--- src/rtl/xyolo_write_ctrl_pkg.sv ---
// Shared constants, FSM encoding and read-event helper for the xyolo write-stage sequencer.
package xyolo_write_ctrl_pkg;

   localparam int unsigned N_LANES = 16;
   localparam int unsigned RADDR_W = 13;
   localparam int unsigned WADDR_W = 10;
   localparam int unsigned CNT_W   = 16;
   localparam int unsigned PIX_LAT = 2;
   localparam int unsigned RES_LAT = 3;

   // Write strobe is pre-registered one stage early so its address can be registered with it.
   localparam int unsigned RES_DLY    = PIX_LAT + 1;
   localparam int unsigned WR_PRE_DLY = RES_DLY + RES_LAT - 1;

   typedef enum logic [1:0] {
      ST_IDLE  = 2'd0,
      ST_READ  = 2'd1,
      ST_DRAIN = 2'd2
   } state_t;

   typedef struct packed {
      logic first;
      logic last;
      logic mp;
      logic wr;
   } rd_evt_t;

   // Strobe events tied to the pixel read at position (k, o) of a tile.
   function automatic rd_evt_t rd_evt(input logic [CNT_W-1:0] k,
                                      input logic [CNT_W-1:0] o,
                                      input logic [CNT_W-1:0] nacc,
                                      input logic [CNT_W-1:0] nout,
                                      input logic             maxpool);
      rd_evt_t e;
      e.first = (k == '0);
      e.last  = (k == nacc - CNT_W'(1));
      e.mp    = e.last & maxpool & (o[1:0] == 2'd0);
      e.wr    = e.last & (~maxpool | (o[1:0] == 2'd3) | (o == nout - CNT_W'(1)));
      return e;
   endfunction

endpackage

--- src/rtl/xyolo_ctrl_dly.sv ---
// Single-bit shift-register delay with synchronous clear and an occupancy flag.
module xyolo_ctrl_dly #(
   parameter int unsigned DEPTH = 2
) (
   input  logic clk,
   input  logic clr,
   input  logic din,
   output logic dout,
   output logic busy
);

   logic [DEPTH-1:0] sr;

   always_ff @(posedge clk) begin
      if (clr) sr <= '0;
      else     sr <= DEPTH'({sr, din});
   end

   assign dout = sr[DEPTH-1];
   assign busy = |sr;

endmodule

--- src/rtl/xyolo_write_ctrl.sv ---
// xyolo write-stage sequencer: pixel read addresses, load strobes and result writes per tile.
module xyolo_write_ctrl
   import xyolo_write_ctrl_pkg::*;
(
   input  logic               clk,
   input  logic               rst,
   input  logic               run,
   output logic               done,
   input  logic [RADDR_W-1:0] cfg_raddr_start,
   input  logic [RADDR_W-1:0] cfg_out_incr,
   input  logic [CNT_W-1:0]   cfg_nacc,
   input  logic [CNT_W-1:0]   cfg_nout,
   input  logic               cfg_maxpool,
   input  logic [WADDR_W-1:0] cfg_waddr_start,
   output logic               vread_enB,
   output logic [RADDR_W-1:0] vread_addrB,
   output logic [N_LANES-1:0] vwrite_enB,
   output logic [WADDR_W-1:0] vwrite_addrB,
   output logic               ld_acc,
   output logic               ld_mp,
   output logic               ld_res
);

   state_t             state;
   logic [CNT_W-1:0]   nacc_q, nout_q, k_q, o_q;
   logic [RADDR_W-1:0] incr_q, base_q;
   logic               maxpool_q;
   logic [WADDR_W-1:0] waddr_q;
   rd_evt_t            evt_q;

   logic [CNT_W-1:0]   nxt_k, nxt_o, cur_nacc, cur_nout;
   logic [RADDR_W-1:0] nxt_base, nxt_addr;
   logic               cur_maxpool, rd_done, lines_empty;
   rd_evt_t            nxt_evt;

   logic wr_pre, acc_busy, res_busy, mp_busy, wr_busy;

   // Next pixel to read: first pixel of the tile from IDLE, otherwise advance (k, o).
   always_comb begin
      nxt_k       = '0;
      nxt_o       = '0;
      nxt_base    = cfg_raddr_start;
      cur_nacc    = cfg_nacc;
      cur_nout    = cfg_nout;
      cur_maxpool = cfg_maxpool;
      if (state != ST_IDLE) begin
         cur_nacc    = nacc_q;
         cur_nout    = nout_q;
         cur_maxpool = maxpool_q;
         if (evt_q.last) begin
            nxt_o    = o_q + CNT_W'(1);
            nxt_base = base_q + incr_q;
         end else begin
            nxt_k    = k_q + CNT_W'(1);
            nxt_o    = o_q;
            nxt_base = base_q;
         end
      end
      nxt_addr    = nxt_base + RADDR_W'(nxt_k);
      nxt_evt     = rd_evt(nxt_k, nxt_o, cur_nacc, cur_nout, cur_maxpool);
      rd_done     = (state == ST_READ) && evt_q.last && (o_q == nout_q - CNT_W'(1));
      lines_empty = ~(acc_busy | res_busy | mp_busy | wr_busy);
   end

   always_ff @(posedge clk) begin
      if (rst) begin
         state        <= ST_IDLE;
         done         <= 1'b1;
         nacc_q       <= '0;
         nout_q       <= '0;
         incr_q       <= '0;
         maxpool_q    <= 1'b0;
         k_q          <= '0;
         o_q          <= '0;
         base_q       <= '0;
         waddr_q      <= '0;
         evt_q        <= '0;
         vread_enB    <= 1'b0;
         vread_addrB  <= '0;
         vwrite_enB   <= '0;
         vwrite_addrB <= '0;
      end else begin
         vwrite_enB   <= wr_pre ? '1 : '0;
         vwrite_addrB <= wr_pre ? waddr_q : '0;
         if (wr_pre) waddr_q <= waddr_q + WADDR_W'(1);

         case (state)
            ST_IDLE: begin
               if (run) begin
                  nacc_q    <= cfg_nacc;
                  nout_q    <= cfg_nout;
                  incr_q    <= cfg_out_incr;
                  maxpool_q <= cfg_maxpool;
                  waddr_q   <= cfg_waddr_start;
                  done      <= 1'b0;
                  if (cfg_nacc == '0 || cfg_nout == '0) begin
                     state <= ST_DRAIN;
                  end else begin
                     state       <= ST_READ;
                     vread_enB   <= 1'b1;
                     vread_addrB <= nxt_addr;
                     k_q         <= nxt_k;
                     o_q         <= nxt_o;
                     base_q      <= nxt_base;
                     evt_q       <= nxt_evt;
                  end
               end
            end
            ST_READ: begin
               if (rd_done) begin
                  state       <= ST_DRAIN;
                  vread_enB   <= 1'b0;
                  vread_addrB <= '0;
                  evt_q       <= '0;
                  k_q         <= '0;
                  o_q         <= '0;
               end else begin
                  vread_addrB <= nxt_addr;
                  k_q         <= nxt_k;
                  o_q         <= nxt_o;
                  base_q      <= nxt_base;
                  evt_q       <= nxt_evt;
               end
            end
            ST_DRAIN: begin
               if (lines_empty) begin
                  state <= ST_IDLE;
                  done  <= 1'b1;
               end
            end
            default: state <= ST_IDLE;
         endcase
      end
   end

   xyolo_ctrl_dly #(.DEPTH(PIX_LAT)) u_dly_acc (
      .clk(clk), .clr(rst), .din(evt_q.first), .dout(ld_acc), .busy(acc_busy)
   );

   xyolo_ctrl_dly #(.DEPTH(RES_DLY)) u_dly_res (
      .clk(clk), .clr(rst), .din(evt_q.last), .dout(ld_res), .busy(res_busy)
   );

   xyolo_ctrl_dly #(.DEPTH(RES_DLY)) u_dly_mp (
      .clk(clk), .clr(rst), .din(evt_q.mp), .dout(ld_mp), .busy(mp_busy)
   );

   xyolo_ctrl_dly #(.DEPTH(WR_PRE_DLY)) u_dly_wr (
      .clk(clk), .clr(rst), .din(evt_q.wr), .dout(wr_pre), .busy(wr_busy)
   );

endmodule

--- config.mk ---
export PLATFORM = ihp-sg13g2
export DESIGN_NAME = xyolo_write_ctrl
export DESIGN_NICKNAME = d
export VERILOG_FILES = /design/src/rtl/xyolo_write_ctrl_pkg.sv /design/src/rtl/xyolo_ctrl_dly.sv /design/src/rtl/xyolo_write_ctrl.sv
export SDC_FILE = /design/constraint.sdc
export NUM_CORES = 1
export LEC_CHECK = 0
export ABC_CLOCK_PERIOD_IN_PS = 2500
export BUFFER_PORTS_ARGS = -buffer_cell sg13g2_buf_2
export CORE_MARGIN = 25
export CORE_UTILIZATION = 30
export CTS_CLUSTER_DIAMETER = 60
export DETAILED_ROUTE_END_ITERATION = 8
export GPL_TIMING_DRIVEN = 0
export PLACE_DENSITY_LB_ADDON = 0.05
export SLEW_MARGIN = 0
export SYNTH_ARGS = -nofsm -noshare
export SYNTH_HDL_FRONTEND = slang
export SYNTH_HIERARCHICAL = 1
export SYNTH_SLANG_ARGS = --single-unit
--- constraint.sdc ---
create_clock -name clk -period 2.5 [get_ports clk]
set_clock_uncertainty 0.05 [all_clocks]
set_input_delay 0.25 -clock clk [delete_from_list [all_inputs] [get_ports clk]]
set_output_delay 0.25 -clock clk [all_outputs]
set_load 0.03 [all_outputs]
# After elaboration in Yosys (flattened, before gate mapping)
# Index checks and enable logic that the tools add are counted.
op_classes:
  addsub: 8
  eq_ne: 11
  mux: 45
  bitwise_logic: 10
  n_reduce_logical: 22
op_table:
  columns: ["op", "count"]
  rows:
  - ["$mux W16", 13]
  - ["$mux W13", 8]
  - ["$pmux W16 S2", 2]
  - ["$pmux W13 S2", 2]
  - ["$eq A16 B16 Y1", 3]
  - ["$logic_not A16 Y1", 3]
  - ["$sub A16 B1 Y16 const B", 3]
  - ["$add A16 B1 Y16 const B", 2]
  - ["$mux W10", 3]
  - ["$add A13 B13 Y13", 2]
  - ["$mux W4", 3]
  - ["$add A10 B1 Y10 const B", 1]
  - ["$ne A2 B2 Y1 const B", 5]
  - ["$reduce_and A3 Y1", 3]
  - ["$mux W2", 4]
  - ["$pmux W4 S2", 1]
  - ["$reduce_and A4 Y1", 2]
  - ["$mux W1", 6]
  - ["$pmux W2 S3", 1]
  - ["$reduce_bool A2 Y1", 3]
  - ["$reduce_or A3 Y1", 2]
  - ["$or A1 B1 Y1", 5]
  - ["$reduce_or A5 Y1", 1]
  - ["$eq A2 B2 Y1 const B", 2]
  - ["other kinds (9)", 16]
word_totals:
  ff_bits: 161
  in_bits: 72
  output_inout_bits: 44

# Logic depth before layout (Yosys ltp)
# Gate-level depths: netlist of the first run.
depth:
  ltp_word: 10
  mapped_depth: 17
  ltp_nobuf: 13

# Cells and area by module
# Netlist of the first run, hierarchy kept.
by_module_without_submodules:
  columns: ["module", "instances", "cells_each", "area_each_um2"]
  rows:
  - ["xyolo_write_ctrl", 1, 1384, 18485.2]
  - ["xyolo_ctrl_dly at u_dly_mp ...", 2, 8, 194.1]
  - ["xyolo_ctrl_dly at u_dly_wr", 1, 13, 333.8]
  - ["xyolo_ctrl_dly at u_dly_acc", 1, 6, 132.5]

# Worst setup path before layout of the first run
# OpenSTA, ideal clock, no wires.
synth_path:
  kind: "input to register"
  from: "input port cfg_nacc[0]"
  to: "register evt_q[0] (netlist name)"
  setup_time_ns: 0.127
  arrival_ns: 2.049
  required_ns: 2.323
  slack_ns: 0.274
  path_stages: 16
  path_cell_list: "nor4_1 -> a21o_1 -> buf_1 -> nand4_1 -> or2_1 -> or2_1 -> buf_1 -> or2_1 -> buf_1 -> nor3_1 -> xnor2_1 -> mux2_1 -> xnor2_1 -> nor4_2 -> nand2_1 -> o21ai_1"
synth_between:
  elab_chain_len: 7
  elab_cells_between_ends: 12
synth_lines:
  columns: ["element", "line", "source"]
  rows:
  - ["from (decl)", "xyolo_write_ctrl.sv:11", "input logic [CNT_W-1:0] cfg_nacc,"]
  - ["$mux W16", "xyolo_write_ctrl.sv:46", "if (state != ST_IDLE) begin"]
  - ["$sub A16 B1 Y16", "xyolo_write_ctrl_pkg.sv:36", "e.last = (k == nacc - CNT_W'(1));"]
  - ["$eq A16 B16 Y1", "xyolo_write_ctrl_pkg.sv:36", null]
  - ["$and A1 B1 Y1", "xyolo_write_ctrl_pkg.sv:38", "e.wr = e.last & (~maxpool | (o[1:0] == 2'd3) | (o == nout - CNT_W'(1)));"]
  - ["$mux W4", "xyolo_write_ctrl.sv:96", "if (cfg_nacc == '0 || cfg_nout == '0) begin"]
  - ["$mux W4", "xyolo_write_ctrl.sv:89", "if (run) begin"]
  - ["$pmux W4 S2", "xyolo_write_ctrl.sv:87", "case (state)"]
  - ["to (signal assigned)", "xyolo_write_ctrl.sv:105", "evt_q <= nxt_evt;"]
  - ["to (signal assigned)", "xyolo_write_ctrl.sv:122", "evt_q <= nxt_evt;"]
  - ["to (decl)", "xyolo_write_ctrl.sv:29", "rd_evt_t evt_q;"]
# Parallel ways exist; a longest one is shown, timed or not. The select of a mux whose other input is x is not followed.
# A chain may end at the register's enable or synchronous reset.

# Final worst setup path of the first run
layout_path:
  from: "register base_q[0]"
  to: "register vread_addrB[5]"
layout_between:
  elab_chain_len: 7
  elab_cells_between_ends: 8
layout_lines:
  columns: ["element", "line", "source"]
  rows:
  - ["from (decl)", "xyolo_write_ctrl.sv:26", "logic [RADDR_W-1:0] incr_q, base_q;"]
  - ["from (signal assigned)", "xyolo_write_ctrl.sv:104", "base_q <= nxt_base;"]
  - ["from (signal assigned)", "xyolo_write_ctrl.sv:121", "base_q <= nxt_base;"]
  - ["$add A13 B13 Y13", "xyolo_write_ctrl.sv:52", "nxt_base = base_q + incr_q;"]
  - ["$mux W13 *", "xyolo_write_ctrl.sv:50", "if (evt_q.last) begin"]
  - ["$mux W13 *", "xyolo_write_ctrl.sv:46", null]
  - ["$add A13 B13 Y13 *", "xyolo_write_ctrl.sv:59", "nxt_addr = nxt_base + RADDR_W'(nxt_k);"]
  - ["$mux W13", "xyolo_write_ctrl.sv:96", null]
  - ["$mux W13", "xyolo_write_ctrl.sv:89", null]
  - ["$pmux W13 S2 *", "xyolo_write_ctrl.sv:87", null]
  - ["to (signal assigned)", "xyolo_write_ctrl.sv:101", "vread_addrB <= nxt_addr;"]
  - ["to (signal assigned)", "xyolo_write_ctrl.sv:118", "vread_addrB <= nxt_addr;"]
  - ["to (decl)", "xyolo_write_ctrl.sv:16", "output logic [RADDR_W-1:0] vread_addrB,"]
# Every way passes the cells marked *; elsewhere a longest branch is shown, timed or not. The select of a mux whose other input is x is not followed.

==> impl_results.md, run 1 <==
* RSZ-0062 raised after global routing: yes
* Worst Max-Slew Pin Slew at 0.430 ns
* Worst-path fanout max at 3
* I/O pin count at 116
* Leakage power at 2420 nW
* Syn Inst Count at 1,419
* Post-Layout Cell Count at 1,979
* Synth Area per Inst at 13.6 um2
* Proportion of layout cells with a drive suffix above 1 at 19.7%
* Critical path type: reg2reg
* Fmax achieved at 394 MHz
* Die area at 0.0924 mm2
* Clock tree buffer depth at 3
* First-pass GRT wire length at 91.2 mm
* Required @ worst endpoint at 2.71 ns
* Crit. Startpoint: base_q[0]
* Status: complete, but fails checks
* Synth cell types at 36
* FF+latch count, synth at 146
* TritonRoute pass-1 iters at 4
* Fill cell count at 4,054
* Reg2reg start: base_q[0]
* Vias in the first global route at 11,400
* Clock root cell: buf_8
* Synth top area cells: dfrbpq_1, nand2_1, a21oi_1, xnor2_1, nor2_1
* CP most frequent cell: buf_1
* Critical path arrival at 2.75 ns
* Hpwl dp at 50.3 mm
* Routed len/inst at 32.2 um
* Top-count cell post-synth: nand2_1
* Combinational Power Share at 16.1%
* Buffers on Ports at 115
* Antenna violations before repair at 0
* Die Width at 304 um
* Total power at 7.38 mW
* Largest net degree at the start of global routing at 17
* Starting Density at 30.6%
* P_sw at 1.63 mW
* Worst-path clk slew at 0.03 ns
* Area leader, netlist: dfrbpq_1
* GR Util All Layers at 8.94%
* Slew HR at 82.9%
* Seq pwr share at 45.3%
* Setup WS post-layout at -0.0381 ns
* Diodes inserted at 0
* Startpoint types: flop
* Pins over their slew limit at 0
* Setup-failing EPs final at 1
* HP Class: in2reg
* Routed Antenna Nets at 0
* Clk sinks at 146
* Seq/Total Area, Yosys at 37.0%
* Critical Path End Type: flop
* # rows at 66
* Aggregate global routing overflow at 0
* Hold path start: cfg_nacc[11]
* Cell Int Power at 5.75 mW
* Well Taps at 0
* CTS buffer count at 49
* Final estimated routing congestion in global placement at 0.540
* Count of final hold-check violations at 0
* VDD IR max at 7.94 mV
* Clk pwr share at 38.7%
* Number of instances in the placed design at 1,761
* Min Tclk post-route at 2.54 ns
* CTS tree: built
* Die Height at 304 um
* H-Tree Depth at 5
* Vias per inst at 5.78
* Core area at 0.0632 mm2
* Most frequent cells after synthesis: nand2_1, dfrbpq_1, nor2_1
* Ys flop type: dfrbpq_1
* Ys Warns at 7
* Fin nets at 2,039
* Critical Path Slowest Stage Cell: a221oi_1
* Worst-path cell chain: buf_16 > and2_2 > buf_8 > a221oi_1 > nor4_2 > nor4_2 > nor3_2 > o21ai_1 > buf_1 > buf_1 > buf_1 > buf_1 > buf_1 > buf_1 > buf_1 > buf_1 > buf_2 > buf_1 > buf_1 > buf_1 > buf_1 > xnor2_1 > a22oi_1 > nor2_1
* Max Cap Viol at 0
* Drt drc at 0
* DRT iter0 DRCs at 640
* Failing checks: fanout limit, setup timing
* Post-route clock period utilization at 102%
* Clock insertion delay at the later pin of the skew report at 0.39 ns
* Via count at 11,400
* WL final at 63.8 mm
* Sw Ratio at 22.1%
* Synth-to-Final Area Change at 38.6%
* Max-fanout violation count at 1
* Area fraction of the dominant cell type after synthesis at 37.0%
* Worst path max stage delay at 0.23 ns
* Pwr dens at 275 mW/mm2
* Synthesized area at 0.0193 mm2
==> kinds of logic after synthesis <==
group                     synth area share, %
xor gates and xnor gates                 9.16
muxes                                    2.26
and+or+nand+nor                          28.9
other                                   0.188
buffers and inverters                    7.60
AOI/OAI and AO/OA                        14.9
DFF                                      37.0
==> cell usage in the layout (no fill, tap or decap), drive strengths merged, types with 5 or more instances in the layout <==
cell and count:
a221oi 18, nor2b 32, nand4 25, buf 504, nand3b 11, nor4 31
xnor2 74, xor2 48, mux2 24, nand2b 19, or2 21, inv 56
dfrbpq 146, o21ai 79, a22oi 46, tiehi 146, and3 9, or3 10
nand3 44, nor2 142, or4 5, nand2 196, nor3 59, and2 39
a21o 16, a21oi 131, dlygate4sd3 44
==> critical path, delay by kind of cell (launching register included) <==
family          cells  cell delay [ns]
compound gates      3             0.44
xor+xnor            1             0.10
buf+inv            15             1.06
flops               1             0.20
simple gates        5             0.54
==> what timing repair did <==
item                                    4_1_cts  5_1_grt
hold buffers                                 43        1
endpoints found under the setup margin      113       91
pin swaps                                    47       90
resized for setup                           173      105
gates cloned                                  0        0
setup buffers                                87       55
hold endpoints to repair                     43        1
==> stage by stage <==
stage          hold slack [ns]  setup slack, ns  util (%)  cell area, um2  setup TNS, ns
5_1_grt                0.00363           -0.169      42.4           26800         -0.684
4_1_cts                0.00106          -0.0449      40.8           25800        -0.0531
3_5_place_dp             0.213            -2.30      34.8           22000        -194.38
3_3_place_gp             0.207            -1.08      33.9           21400         -76.18
6_report                0.0276          -0.0381      42.4           26800        -0.0381
2_1_floorplan            0.201            0.274         -           20400              0
==> power by group through the flow <==
stage | Combinational, mW | Clock (mW) | Sequential (mW)
6_report | 1.18 | 2.85 | 3.34
5_1_grt | 1.29 | 3.02 | 3.35
4_1_cts | 1.10 | 2.89 | 3.33
3_5_place_dp | 0.929 | 0 | 3.36
3_3_place_gp | 0.865 | 0 | 3.36
2_1_floorplan | 0.555 | 0 | 3.36
==> flip-flops by register name, summed over array words and instances (netlist names) <==
name          cells
k_q              16
o_q              16
incr_q           13
vread_addrB      13
vwrite_enB        1
u_dly_mp/sr       3
u_dly_res/sr      3
maxpool_q         1
u_dly_acc/sr      2
evt_q             4
done              1
state             2
vwrite_addrB     10
waddr_q          10
u_dly_wr/sr       5
nout_q           16
vread_enB         1
base_q           13
nacc_q           16
==> layout make-up <==
class / instances / area [um2] / share of cell area (%)
plain buffers: 127 / 1430 / 5.35
clock buffers: 49 / 1500 / 5.61
clock inverters: 14 / 76.2 / 0.284
inverters: 42 / 234 / 0.873
multi-input cells: 1083 / 11000 / 41.1
flip-flops and latches: 146 / 7170 / 26.8
tie cells: 146 / 1060 / 3.95
repair buffers: 372 / 4300 / 16.0
==> final timing paths <==
kind | to | slack (ns) | cells past startpoint
worst max register to register | vread_addrB[5] | -0.04 | 24
worst max-delay path | vread_addrB[5] | -0.04 | 24
worst min-delay path | nacc_q[11] | 0.03 | 3
worst min register to register | u_dly_wr/sr[3] | 0.22 | 1
==> layer usage <==
layer	track usage (%)	vias up	wire [um]
Metal2	20.7	5278	31600
Metal5	0	-	0
Metal4	0.303	0	2160
Metal3	15.3	267	30000
Metal1	-	5897	-
Power figures use the tool's default switching activity.
==> inputs of run 2 (changes only) <==
--- a/config.mk
+++ b/config.mk
@@ -5,14 +5,16 @@
 export SDC_FILE = /design/constraint.sdc
 export NUM_CORES = 1
 export LEC_CHECK = 0
-export ABC_CLOCK_PERIOD_IN_PS = 2500
+export ABC_CLOCK_PERIOD_IN_PS = 2900
 export BUFFER_PORTS_ARGS = -buffer_cell sg13g2_buf_2
+export CORE_ASPECT_RATIO = 0.9
 export CORE_MARGIN = 25
 export CORE_UTILIZATION = 30
 export CTS_CLUSTER_DIAMETER = 60
 export DETAILED_ROUTE_END_ITERATION = 8
 export GPL_TIMING_DRIVEN = 0
 export PLACE_DENSITY_LB_ADDON = 0.05
+export REMOVE_ABC_BUFFERS = 1
 export SLEW_MARGIN = 0
 export SYNTH_ARGS = -nofsm -noshare
 export SYNTH_HDL_FRONTEND = slang
==> constraint.sdc (replaced) <==
create_clock -name clk -period 2.9 [get_ports clk]
set_clock_uncertainty 0.05 [all_clocks]
set_input_delay 0.29 -clock clk [delete_from_list [all_inputs] [get_ports clk]]
set_output_delay 0.29 -clock clk [all_outputs]
set_load 0.03 [all_outputs]
==> run 2 against run 1 <==
  * The run ends with fanout limit unresolved
  * Fmax is 7.4% lower
  * Setup slack better by 0.20 ns
  * Clock power shrank 13%
  * Worst hold slack about the same
==> impl_results.md, run 2 (synthesis results as in run 1) <==
* Critical path arrival at 2.95 ns
* DR top layer: Metal4
* Routed len/inst at 29.6 um
* Core area at 0.0636 mm2
* Critical path type: reg2reg
* Largest net degree at the start of global routing at 17
* Placed inst area at 0.0211 mm2
* Routed wl Metal4 at 879 um
* Antenna violations before repair at 0
* CTS tree: built
* Slew HR at 84.6%
* Pwr dens at 258 mW/mm2
* Critical Path Slowest Stage Cell: dfrbpq_2
* Metal2 wire length at 28.0 mm
* Die Height at 291 um
* CTS buffer count at 49
* Failing checks: fanout limit
* P_sw at 1.34 mW
* Startpoint types: flop
* Post-route clock period utilization at 94.5%
* R2R Setup Slk at 0.16 ns
* Drt drc at 0
* Crit. Startpoint: state[0]
* Clock tree buffer depth at 3
* Fin nets at 1,869
* Setup WS post-layout at 0.158 ns
* Reg2reg path depth at 27
* Setup-failing EPs final at 0
* Sw Ratio at 21.9%
* I/O pin count at 116
* Design Area, Final at 0.0238 mm2
* Die Width at 318 um
* Clk sinks at 146
* Worst-path fanout max at 8
* Worst Max-Slew Pin Slew at 0.387 ns
* Reg2reg start: state[0]
* Fmax achieved at 365 MHz
* HP Class: in2reg
* Hold_ws at 0.0273 ns
* Status: complete, but fails checks
* VDD IR max at 7.48 mV
* Commonest non-fill, non-tap cells in the layout: nand2_1, buf_1, tiehi
* Cell Int Power at 4.79 mW
* Seq pwr share at 47.0%
* Synth-to-Final Area Change at 23.0%
* Max-fanout violation count at 1
* Routed Antenna Nets at 0
* Critical Path End: vread_addrB[4]
* Clk pwr share at 40.4%
* Hpwl dp at 41.2 mm
* Via count at 10,500
* Required @ worst endpoint at 3.11 ns
* Proportion of layout cells with a drive suffix above 1 at 13.4%
* Combinational Power Share at 12.5%
* GR Util All Layers at 7.41%
* CP most frequent cell: buf_1
* Pins over their slew limit at 0
* Critical Path End Type: flop
* Vias in the first global route at 10,500
* Buffers on Ports at 115
* Worst-path clk slew at 0.03 ns
* H-Tree Depth at 5
* DRT iter0 DRCs at 414
* Aggregate global routing overflow at 0
* WL final at 53.5 mm
* First-pass GRT wire length at 77.9 mm
* Diodes inserted at 0
* Vias per inst at 5.81
* Min Tclk post-route at 2.74 ns
* Dpl ws at -0.821 ns
* RR Endpoint: vread_addrB[4]
* Metal3 wire length at 24.6 mm
* Final estimated routing congestion in global placement at 0.472
* Count of final hold-check violations at 0
* Worst path max stage delay at 0.21 ns
* # rows at 63
* TritonRoute pass-1 iters at 4
* Leakage power at 2570 nW
* Well Taps at 0
* Clock insertion delay at the later pin of the skew report at 0.39 ns
* Leading cell type in the layout, fill and taps excluded: nand2_1
* Clock root cell: buf_8
* Max Cap Viol at 0
* Starting Density at 30.4%
* Die area at 0.0924 mm2
## run 2: metal layers
| layer | up-vias | GRT usage [%] |
|---|---|---|
| Metal1 | 5536 | - |
| Metal2 | 4822 | 17.7 |
| Metal3 | 152 | 12.4 |
| Metal4 | 0 | 0.0550 |
| Metal5 | - | 0 |
## run 2: per-stage QoR
stage / power, mW / TNS [ns] / utilization (%) / cells
after floorplan: 3.32 / -34.28 / - / 1417
after global placement: 3.58 / -327.66 / 31.7 / 1532
after detailed placement: 3.61 / -16.74 / 33.1 / 1654
after CTS: 6.13 / 0 / 36.5 / 1760
after global routing: 6.37 / -0.0582 / 37.4 / 1809
final: 6.13 / 0 / 37.4 / 1809
## run 2: repair_timing
| action | CTS | global route |
|---|---|---|
| hold endpoints to repair | 13 | 2 |
| hold buffers | 13 | 2 |
| endpoints found under the setup margin | 45 | 25 |
| pin swaps | 15 | 22 |
| gates resized for setup | 35 | 40 |
| setup buffers | 33 | 47 |
## run 2: power by group through the flow
stage | logic [mW] | clock network [mW] | registers [mW]
global placement | 0.652 | 0 | 2.93
CTS | 0.732 | 2.52 | 2.88
detailed placement | 0.703 | 0 | 2.91
global route | 0.858 | 2.62 | 2.89
finish | 0.768 | 2.48 | 2.89
floorplan | 0.403 | 0 | 2.92
## run 2: cell type report
type | count | area, um2
Clock inverter | 14 | 76.2
Tie cell | 146 | 1060
Fill cell | 4247 | 39800
Clock buffer | 49 | 1500
Multi-Input combinational cell | 1083 | 10800
Inverter | 42 | 229
Timing Repair Buffer | 329 | 2970
Sequential cell | 146 | 7160
## run 2: worst min-delay path by stage
stage,endpoint,from,depth (start not counted),slack [ns]
5_1_grt,incr_q[11],cfg_out_incr[11],3,0.003
3_3_place_gp,u_dly_wr/sr[3],u_dly_wr/sr[2],1,0.21
4_1_cts,incr_q[9],cfg_out_incr[9],3,0.002
2_1_floorplan,u_dly_wr/sr[3],u_dly_wr/sr[2],1,0.20
3_5_place_dp,u_dly_mp/sr[2],u_dly_mp/sr[1],1,0.21
6_report,incr_q[11],cfg_out_incr[11],3,0.03
## run 2: worst max-delay path, delay by kind of cell, from the launching register on
kind            cells  cell delay (ns)
compound gates      1             0.09
xor+xnor            2             0.31
buf+inv            18             1.35
flops               1             0.21
simple gates        6             0.60
==> inputs of run 3 (changes only) <==
--- a/config.mk
+++ b/config.mk
@@ -8,7 +8,7 @@
 export ABC_CLOCK_PERIOD_IN_PS = 2900
 export BUFFER_PORTS_ARGS = -buffer_cell sg13g2_buf_2
 export CORE_ASPECT_RATIO = 0.9
-export CORE_MARGIN = 25
+export CORE_MARGIN = 30
 export CORE_UTILIZATION = 30
 export CTS_CLUSTER_DIAMETER = 60
 export DETAILED_ROUTE_END_ITERATION = 8
==> run 3 against run 2 <==
  * Clock-buffer cell count unchanged
  * Sequential power about the same
  * Highest routed layer is now Metal5
  * The run still ends with fanout limit unresolved
  * Via count down 1.3%
  * Power down 0.60%
  * Clock power about the same
  * Global-route usage down 0.31 points
  * Critical path type unchanged
  * Critical endpoint unchanged
  * Worst hold slack better by 0.0072 ns
  * Wire length up 1.7%
  * Final area down 1.1%
  * First-iteration DRC count up 16%
==> impl_results.md, run 3 (synthesis results as in run 1) <==
* Drt drc at 0
* Critical path type: reg2reg
* Die Width at 328 um
* Placed inst area at 0.0211 mm2
* Buffers on Ports at 115
* Hpwl dp at 42.4 mm
* Critical path arrival at 2.99 ns
* Core area at 0.0637 mm2
* Dpl ws at -0.788 ns
* Metal3 wire length at 25.2 mm
* Commonest non-fill, non-tap cells in the layout: nand2_1, tiehi, dfrbpq_1
* Synth-to-Final Area Change at 21.6%
* Pwr dens at 259 mW/mm2
* Vias in the first global route at 10,500
* Count of final hold-check violations at 0
* DRT iter0 DRCs at 482
* Clock root cell: buf_8
* Fin nets at 1,845
* Final core occ at 37.0%
* Worst-path clk slew at 0.03 ns
* Metal2 wire length at 28.2 mm
* Startpoint types: flop
* Number of instances in the placed design at 1,654
* Sequential Area at 0.00716 mm2
* Area of the multi-input gates at 0.0108 mm2
* Routed Antenna Nets at 0
* CTS buffer count at 49
* Failing checks: fanout limit
* Setup-failing EPs final at 0
* Leakage power at 2590 nW
* Aggregate global routing overflow at 0
* TritonRoute pass-1 iters at 4
* Clock insertion delay at the later pin of the skew report at 0.38 ns
* Leading cell type in the layout, fill and taps excluded: nand2_1
* Clk sinks at 146
* Starting Density at 30.4%
* Proportion of layout cells with a drive suffix above 1 at 13.2%
* Post-Layout Cell Count at 1,785
* # rows at 63
* Fill cell count at 4,248
* Worst-path fanout max at 8
* GR Util All Layers at 7.10%
* Crit. Startpoint: state[0]
* Routed len/inst at 30.5 um
* H-Tree Depth at 5
* Min Tclk post-route at 2.78 ns
* Design Area, Final at 0.0235 mm2
* R2R Setup Slk at 0.12 ns
* Status: complete, but fails checks
* Fmax achieved at 359 MHz
* VDD IR max at 7.26 mV
* Routed wl Metal4 at 971 um
* Die area at 0.0986 mm2
* Max Cap Viol at 0
* HP Class: in2reg
* Critical Path End: vread_addrB[4]
* Via count at 10,400
* Die Height at 301 um
* RR Endpoint: vread_addrB[4]
* CTS tree: built
* I/O pin count at 116
* Max-fanout violation count at 1
* Reg2reg start: state[0]
* First-pass GRT wire length at 78.8 mm
* Diodes inserted at 0
* Reg2reg path depth at 26
* WL final at 54.4 mm
* Well Taps at 0
* Setup WS post-layout at 0.116 ns
* Pins over their slew limit at 0
* Post-route clock period utilization at 96.0%
* Critical Path End Type: flop
* Largest net degree at the start of global routing at 17
* Vias per inst at 5.81
* Slew HR at 83.1%
* Worst Max-Slew Pin Slew at 0.423 ns
* Antenna violations before repair at 0
* Required @ worst endpoint at 3.11 ns
* Clock tree buffer depth at 3
* Final estimated routing congestion in global placement at 0.527
[run 3: cell type report]
class	instances	share of cell area, %
flip-flops and latches	146	30.4
multi-input cells	1083	45.8
inverters	42	0.972
clock buffers	49	6.39
repair buffers	305	11.6
tie cells	146	4.50
clock inverters	14	0.324
[run 3: report_power, final]
group | switching, mW | internal [mW]
Combinational | 0.463 | 0.289
Clock | 0.805 | 1.65
Sequential | 0.0539 | 2.83
Total | 1.32 | 4.77
[run 3: how the worst min path moves through the flow]
stage / depth (start not counted) / slack [ns] / endpoint / start
floorplan: 1 / 0.20 / u_dly_wr/sr[3] / u_dly_wr/sr[2]
CTS: 3 / 0.0006 / incr_q[12] / cfg_out_incr[12]
global route: 3 / 0.005 / incr_q[11] / cfg_out_incr[11]
global placement: 1 / 0.21 / u_dly_wr/sr[3] / u_dly_wr/sr[2]
detailed placement: 1 / 0.21 / u_dly_wr/sr[3] / u_dly_wr/sr[2]
finish: 3 / 0.03 / incr_q[11] / cfg_out_incr[11]
[run 3: routing by layer]
| metal | global-route usage, % | vias to the layer above | part of all wire, % |
|---|---|---|---|
| Metal3 | 12.0 | 140 | 46 |
| Metal1 | - | 5486 | - |
| Metal4 | 0.0173 | 2 | 1.8 |
| Metal5 | 0 | - | 0.011 |
| Metal2 | 16.9 | 4741 | 52 |
[run 3: critical path: stages, from the launching register on]
cell,delay [ns]
dfrbpq_2,0.21
buf_8,0.10
or2_2,0.18
buf_4,0.13
buf_8,0.10
buf_4,0.10
and2_1,0.08
nand4_1,0.05
nand3_1,0.18
buf_1,0.12
buf_1,0.07
buf_1,0.07
buf_1,0.07
buf_1,0.07
buf_1,0.07
buf_1,0.06
buf_1,0.07
buf_1,0.06
buf_1,0.07
buf_1,0.06
buf_1,0.06
buf_1,0.07
nor2_1,0.11
xor2_1,0.15
xnor2_1,0.15
a22oi_1,0.09
nor2_1,0.07
[run 3: per-stage QoR]
stage	hold slack (ns)	total power, mW	TNS, ns
final	0.0345	6.10	0
after global routing	0.00544	6.33	-0.114
after CTS	0.000600	6.12	0
after detailed placement	0.210	3.62	-16.28
after global placement	0.208	3.58	-316.51
after floorplan	0.201	3.32	-34.28
[run 3: timing repair]
item,in CTS,in global routing
pin swaps,13,17
cloned,0,0
hold buffers,9,5
hold endpoints to repair,9,5
gates resized for setup,35,30
setup endpoints to repair,45,26
setup buffers,18,38
